$ cat config.mk
export PLATFORM = ihp-sg13g2
export DESIGN_NAME = linear_out_collector
export DESIGN_NICKNAME = d
export VERILOG_FILES = /design/src/rtl/linear_pkg.sv /design/src/rtl/requant_sat.sv /design/src/rtl/linear_out_collector.sv
export SDC_FILE = /design/constraint.sdc
export NUM_CORES = 1
export LEC_CHECK = 0
export BUFFER_PORTS_ARGS = -buffer_cell sg13g2_buf_2
export CORE_MARGIN = 20
export CORE_UTILIZATION = 35
export CTS_BUF_LIST = sg13g2_buf_8
export CTS_CLUSTER_DIAMETER = 120
export DETAILED_ROUTE_END_ITERATION = 6
export RECOVER_POWER = 100
export SKIP_LAST_GASP = 1
export SLEW_MARGIN = 20
export SYNTH_ARGS = -nofsm -noshare
export SYNTH_HDL_FRONTEND = slang
export SYNTH_HIERARCHICAL = 1
export SYNTH_SLANG_ARGS = --single-unit
export TNS_END_PERCENT = 100
$ cat constraint.sdc
create_clock -name clk -period 2.7 [get_ports clk]
set_input_delay 0.27 -clock clk [delete_from_list [all_inputs] [get_ports clk]]
set_output_delay 0.27 -clock clk [all_outputs]
set_load 0.005 [all_outputs]
$ cat src/rtl/linear_pkg.sv
// linear_pkg
//   Shared definitions for the linear layer output collector.
//   - collector_state_e : COLLECT (gathering beats) / HOLD (vector presented)
//   - LIN_* defaults    : default widths and shift used by the collector
//   - rnd_const/sat_max_val/sat_min_val : derive rounding offset and
//     saturation bounds from a shift amount / activation width; the
//     requantizer turns these into its localparams.
package linear_pkg;

    typedef enum logic {
        COLLECT = 1'b0,
        HOLD    = 1'b1
    } collector_state_e;

    localparam int LIN_DATA_WIDTH = 8;
    localparam int LIN_ACC_WIDTH  = 32;
    localparam int LIN_M          = 8;
    localparam int LIN_SHIFT      = 8;

    // Half an output LSB, added before the shift so that it rounds half up.
    function automatic longint rnd_const(input int shift);
        longint r;
        r = 0;
        if (shift > 0) begin
            r = longint'(64'sd1) << (shift - 1);
        end
        return r;
    endfunction

    function automatic longint sat_max_val(input int dw);
        return (longint'(64'sd1) << (dw - 1)) - 1;
    endfunction

    function automatic longint sat_min_val(input int dw);
        return -(longint'(64'sd1) << (dw - 1));
    endfunction

endpackage

$ cat src/rtl/requant_sat.sv
// requant_sat
//   Combinational requantizer: round half up, arithmetic shift right by
//   SHIFT, saturate to the signed DATA_WIDTH range.
//   Optional macro LINEAR_COLLECT_RELU_EN: negative results forced to 0
//   after saturation.
// Ports:
//   acc  in  ACC_WIDTH   signed accumulator
//   val  out DATA_WIDTH  signed requantized value
//   sat  out 1           value was clamped
module requant_sat
    import linear_pkg::*;
#(
    parameter int DATA_WIDTH = LIN_DATA_WIDTH,
    parameter int ACC_WIDTH  = LIN_ACC_WIDTH,
    parameter int SHIFT      = LIN_SHIFT
) (
    input  logic signed [ACC_WIDTH-1:0]  acc,
    output logic signed [DATA_WIDTH-1:0] val,
    output logic                         sat
);

    // One extra bit so that adding the rounding offset cannot wrap.
    localparam logic signed [ACC_WIDTH:0] RND     = (ACC_WIDTH+1)'(rnd_const(SHIFT));
    localparam logic signed [ACC_WIDTH:0] SAT_MAX = (ACC_WIDTH+1)'(sat_max_val(DATA_WIDTH));
    localparam logic signed [ACC_WIDTH:0] SAT_MIN = (ACC_WIDTH+1)'(sat_min_val(DATA_WIDTH));
    localparam logic signed [DATA_WIDTH-1:0] OUT_MAX = DATA_WIDTH'(sat_max_val(DATA_WIDTH));
    localparam logic signed [DATA_WIDTH-1:0] OUT_MIN = DATA_WIDTH'(sat_min_val(DATA_WIDTH));

    logic signed [ACC_WIDTH:0] rounded;
    logic signed [ACC_WIDTH:0] shifted;

    always_comb begin
        rounded = $signed({acc[ACC_WIDTH-1], acc}) + RND;
        shifted = rounded >>> SHIFT;
        val     = shifted[DATA_WIDTH-1:0];
        sat     = 1'b0;
        if (shifted > SAT_MAX) begin
            val = OUT_MAX;
            sat = 1'b1;
        end else if (shifted < SAT_MIN) begin
            val = OUT_MIN;
            sat = 1'b1;
        end
`ifdef LINEAR_COLLECT_RELU_EN
        if (val[DATA_WIDTH-1]) begin
            val = '0;
        end
`endif
    end

endmodule

$ cat src/rtl/linear_out_collector.sv
// linear_out_collector
//   Collects M serial accumulator beats, requantizes each into an
//   activation element, tracks the argmax of the raw accumulators and
//   presents the packed vector downstream.
//   Optional macro LINEAR_COLLECT_RELU_EN: ReLU on requantized elements
//   (argmax always uses the raw accumulator).
// Handshake: act_valid rises the cycle after the M-th beat and stays high
//   with act_out/argmax stable until a cycle with act_valid && act_ready;
//   a beat in that same cycle becomes element 0 of the next vector.
// Ports:
//   clk, rst                 clock, async active-high reset
//   in_acc/in_valid          one signed beat per in_valid cycle
//   in_done                  upstream end-of-vector pulse (short vector -> error)
//   clr_flags                clears sticky sat_flag/err_flag
//   act_out/act_valid/act_ready  packed vector and handshake
//   argmax_idx/argmax_val    index/value of largest raw accumulator
//   sat_flag/err_flag        sticky saturation / protocol error
module linear_out_collector
    import linear_pkg::*;
#(
    parameter int DATA_WIDTH = LIN_DATA_WIDTH,
    parameter int ACC_WIDTH  = LIN_ACC_WIDTH,
    parameter int M          = LIN_M,
    parameter int SHIFT      = LIN_SHIFT
) (
    input  logic                               clk,
    input  logic                               rst,
    input  logic signed [ACC_WIDTH-1:0]        in_acc,
    input  logic                               in_valid,
    input  logic                               in_done,
    input  logic                               clr_flags,
    output logic [0:M-1][DATA_WIDTH-1:0]       act_out,
    output logic                               act_valid,
    input  logic                               act_ready,
    output logic [$clog2(M)-1:0]               argmax_idx,
    output logic signed [ACC_WIDTH-1:0]        argmax_val,
    output logic                               sat_flag,
    output logic                               err_flag
);

    localparam int CNT_W = $clog2(M);
    localparam logic [CNT_W-1:0] LAST = CNT_W'(M - 1);

    collector_state_e              state_q, state_d;
    logic [CNT_W-1:0]              cnt_q, cnt_d;
    logic [0:M-1][DATA_WIDTH-1:0]  act_q, act_d;
    logic                          act_valid_q, act_valid_d;
    logic signed [ACC_WIDTH-1:0]   best_val_q, best_val_d;
    logic [CNT_W-1:0]              best_idx_q, best_idx_d;
    logic signed [ACC_WIDTH-1:0]   amax_val_q, amax_val_d;
    logic [CNT_W-1:0]              amax_idx_q, amax_idx_d;
    logic                          sat_q, sat_d;
    logic                          err_q, err_d;

    logic signed [DATA_WIDTH-1:0]  rq_val;
    logic                          rq_sat;

    requant_sat #(
        .DATA_WIDTH (DATA_WIDTH),
        .ACC_WIDTH  (ACC_WIDTH),
        .SHIFT      (SHIFT)
    ) u_requant (
        .acc (in_acc),
        .val (rq_val),
        .sat (rq_sat)
    );

    logic accept;
    logic handshake;
    logic short_vec;
    logic drop;
    logic beat_sat;

    always_comb begin
        state_d     = state_q;
        cnt_d       = cnt_q;
        act_d       = act_q;
        act_valid_d = act_valid_q;
        best_val_d  = best_val_q;
        best_idx_d  = best_idx_q;
        amax_val_d  = amax_val_q;
        amax_idx_d  = amax_idx_q;
        beat_sat    = 1'b0;

        handshake = (state_q == HOLD) && act_ready;
        // In HOLD a beat is only taken when the vector leaves this cycle.
        accept    = in_valid && ((state_q == COLLECT) || act_ready);
        drop      = in_valid && (state_q == HOLD) && !act_ready;
        short_vec = (state_q == COLLECT) && in_done && (cnt_q != '0);

        if (handshake) begin
            state_d     = COLLECT;
            act_valid_d = 1'b0;
        end

        if (short_vec) begin
            // Partial vector abandoned; a coincident beat goes with it.
            cnt_d = '0;
        end else if (accept) begin
            act_d[cnt_q] = rq_val;
            beat_sat     = rq_sat;
            // Strictly greater so ties keep the lower index.
            if ((cnt_q == '0) || (in_acc > best_val_q)) begin
                best_val_d = in_acc;
                best_idx_d = cnt_q;
            end
            if (cnt_q == LAST) begin
                cnt_d       = '0;
                state_d     = HOLD;
                act_valid_d = 1'b1;
                amax_val_d  = best_val_d;
                amax_idx_d  = best_idx_d;
            end else begin
                cnt_d = cnt_q + CNT_W'(1);
            end
        end

        // Set events win over a coincident clear.
        sat_d = (sat_q && !clr_flags) || beat_sat;
        err_d = (err_q && !clr_flags) || drop || short_vec;
    end

    always_ff @(posedge clk or posedge rst) begin
        if (rst) begin
            state_q     <= COLLECT;
            cnt_q       <= '0;
            act_q       <= '0;
            act_valid_q <= 1'b0;
            best_val_q  <= '0;
            best_idx_q  <= '0;
            amax_val_q  <= '0;
            amax_idx_q  <= '0;
            sat_q       <= 1'b0;
            err_q       <= 1'b0;
        end else begin
            state_q     <= state_d;
            cnt_q       <= cnt_d;
            act_q       <= act_d;
            act_valid_q <= act_valid_d;
            best_val_q  <= best_val_d;
            best_idx_q  <= best_idx_d;
            amax_val_q  <= amax_val_d;
            amax_idx_q  <= amax_idx_d;
            sat_q       <= sat_d;
            err_q       <= err_d;
        end
    end

    assign act_out    = act_q;
    assign act_valid  = act_valid_q;
    assign argmax_idx = amax_idx_q;
    assign argmax_val = amax_val_q;
    assign sat_flag   = sat_q;
    assign err_flag   = err_q;

endmodule

==> impl_metrics.py <==
metrics = {
    "worst_setup_path": {
        "worstRegToRegCells": 10,
        "cp-start-kind": "flop",
        "critPathArrivalTime_ns": 2.45,
        "crit_required_ns": 2.88,
        "critPathMaxFanout": 8,
        "endpoint_kind": "flop",
        "critPathKind": "flop to flop",
    },
    "power": {
        "irDropWorstVdd_uv": 7461,
        "total_power_mw": 7.753,
        "powerDensity_nw_per_um2": 517.0,
        "p_leak_nw": 1356,
    },
    "floorplanning": {
        "die_area_um2": 53170,
        "die_height_um": 230.6,
        "nWellTaps": 0,
        "initial_utilization": 0.3611,
        "io_pins": 140,
        "rows": 49,
        "die_width_um": 230.6,
        "core_um2": 35210,
    },
    "logic_synthesis": {
        "ys_seq_area_frac": 0.5433,
        "syn_inst": 589,
        "syn_avg_cell_area_um2": 21.58,
        "syn-cell-area_um2": 12710,
        "yosys-top-cells-area": "dfrbpq_1 54%, mux2_1 22%, xnor2_1 2.5%",
        "yosysTopAreaCell": "dfrbpq_1",
        "ys_warn_count": 4,
        "syn_nets": 627,
        "dominantRegCellSynth": "dfrbpq_1",
        "yosys-top-cells-count": "157 x mux2_1, 141 x dfrbpq_1, 29 x inv_1",
        "yosys.cell_count.top_type": "mux2_1",
        "yosys.cell_types.count": 34,
        "synth-seq-cells": 141,
        "yosys.area.top_type_share": 0.5433,
    },
    "placement": {
        "dp_cells": 745,
        "gp_congestion": 0.5725,
        "port_buffers": 139,
        "dpl.hpwl_um": 19920,
        "place_ws_ns": 0.4351,
    },
    "detailed_routing": {
        "ant_nets": 0,
        "drtPass1Iterations": 4,
        "first_iter_violations": 176,
        "route.vias.total": 4889,
        "drc_errors": 0,
        "wl_um": 25930,
        "wire_per_inst_um": 32.13,
        "via_per_inst": 6.058,
    },
    "cts": {
        "cts_resized": 0,
        "cts_made_buffers": 49,
        "clkTransAtPathRegs_ns": 0.03,
        "root_buffer": "buf_8",
        "htree_levels": 5,
        "insertion_delay_ns": 0.30,
        "clock-sinks": 141,
        "cts_tree": "done",
        "cts_buffer_depth": 3,
        "ctsHoldBuffers": 0,
        "cts_setup_buffers": 0,
    },
    "sta": {
        "worstMarginPinSlew_ns": 0.5693,
        "hold_violations": 0,
        "fmax_mhz": 440.5,
        "drv_fanout": 1,
        "skew_ns": 0.01084,
        "timing.setup.tns_ns": 0,
        "relSlewSlack": 0.7730,
        "fin_crit_ns": 2.270,
        "period_share": 0.8408,
        "fin_ws_ns": 0.4298,
        "timing_max_transition_violations_final": 0,
        "setup_viol_count_final": 0,
        "rsz0062_at_grt": "no",
    },
    "job": {
        "maxCapViolations": 0,
    },
    "global_route": {
        "grt_pass1_wl_um": 39330,
        "overflow": 0,
        "antenna_found_initial": 0,
        "grt_util_all_layers": 0.06526,
        "grt_max_degree": 17,
        "grt_pass1_vias": 5301,
    },
    "finish": {
        "layoutNonFillerInstCount": 807,
        "num_antenna_cells": 0,
        "drive_above_1_share": 0.1128,
        "nets": 834,
        "syn_to_final_growth_pct": 17.97,
    },
    "hold_path": {
        "hold_depth": 2,
        "hp-class": "input pin to flop",
    },
    "run_status": {
        "outcome": "finished with violations",
        "violations": "max-fanout violations",
    },
}
[routing by layer]
layer / GRT usage / share of wire / up-vias / routed length, um
Metal4: 0 / 0.0055 / 4 / 142
Metal2: 0.1475 / 0.50 / 2237 / 13090
Metal1: - / - / 2614 / -
Metal5: 0 / 0.00089 / - / 23
Metal3: 0.1163 / 0.49 / 34 / 12670
[sequential cells by signal (all words and copies together), names as in the netlist, 3 cells and up]
| name | count |
|---|---|
| argmax_idx | 3 |
| cnt_q | 3 |
| best_idx_q | 3 |
| best_val_q | 32 |
| argmax_val | 32 |
| act_out | 64 |
[final timing paths]
check                                                start                          to  slack [ns]
worst max-delay path            best_val_q[30]$_DFFE_PP0P_   best_val_q[0]$_DFFE_PP0P_        0.43
worst min-delay path                             in_acc[5]   best_val_q[5]$_DFFE_PP0P_        0.18
worst max register to register  best_val_q[30]$_DFFE_PP0P_   best_val_q[0]$_DFFE_PP0P_        0.43
worst min register to register  argmax_val[28]$_DFFE_PP0P_  argmax_val[28]$_DFFE_PP0P_        0.30
max in group asynchronous                              rst  best_val_q[12]$_DFFE_PP0P_        1.64
min in group asynchronous                              rst     act_out[62]$_DFFE_PP0P_        0.48
[worst max-delay path: stages (launching register included)]
cell	delay, ns
dfrbpq_1	0.23
xnor2_1	0.12
nand3_1	0.13
or4_1	0.26
nor3_1	0.17
and2_1	0.13
a21o_1	0.21
and2_1	0.21
buf_1	0.24
buf_1	0.25
mux2_1	0.21
[metrics by stage]
| step | utilization | instance area [um2] | hold WS, ns |
|---|---|---|---|
| after global routing | 0.4260 | 15000 | 0.1440 |
| final | 0.4260 | 15000 | 0.1823 |
| after detailed placement | 0.3979 | 14010 | 0.2990 |
| after global placement | 0.3979 | 14010 | 0.2962 |
| after CTS | 0.4327 | 15240 | 0.1644 |
| after floorplan | - | 12720 | 0.2794 |
[placed cells by master, fill, tap and decap left out, types with 2 or more instances in the layout]
| master | Yosys | routed |
|---|---|---|
| nand2_1 | 15 | 15 |
| nor2b_1 | 17 | 18 |
| mux2_1 | 157 | 157 |
| nor4_1 | 5 | 6 |
| nor4_2 | 3 | 2 |
| nand4_1 | 10 | 10 |
| a22oi_1 | 6 | 6 |
| a21oi_1 | 17 | 17 |
| nand3_1 | 11 | 11 |
| or4_1 | 2 | 2 |
| nor2_1 | 11 | 11 |
| a221oi_1 | 9 | 9 |
| buf_1 | 22 | 155 |
| buf_8 | 5 | 49 |
| inv_1 | 29 | 42 |
| xor2_1 | 6 | 6 |
| o21ai_1 | 16 | 16 |
| and2_1 | 11 | 11 |
| nand2b_1 | 24 | 24 |
| a21o_1 | 12 | 12 |
| or3_1 | 4 | 4 |
| dfrbpq_1 | 141 | 141 |
| buf_2 | 5 | 37 |
| nor3_1 | 9 | 10 |
| xnor2_1 | 22 | 22 |
| nand3b_1 | 3 | 3 |
| or2_1 | 3 | 3 |
| and4_1 | 4 | 4 |
[where the power goes]
part | total [mW] | internal [mW] | switching (mW)
Combinational | 1.65 | 0.948 | 0.705
Sequential | 4.06 | 3.74 | 0.318
Clock | 2.04 | 1.34 | 0.696
[cell type report]
class	count	area, um2
clock inverters	13	70.76
fillers	2101	20210
inverters	29	157.9
multi-input cells	383	5245
flip-flops and latches	141	6907
clock buffers	49	1156
repair buffers	192	1461
[cells by family after synthesis]
logic type / Yosys count / synth area share
DFF: 141 / 0.5433
muxes: 158 / 0.2256
xor gates and xnor gates: 28 / 0.03197
and+or+nand+nor: 137 / 0.1058
AOI/OAI and AO/OA: 60 / 0.05093
buffers and inverters: 65 / 0.04239
Power figures use the tool's default switching activity.
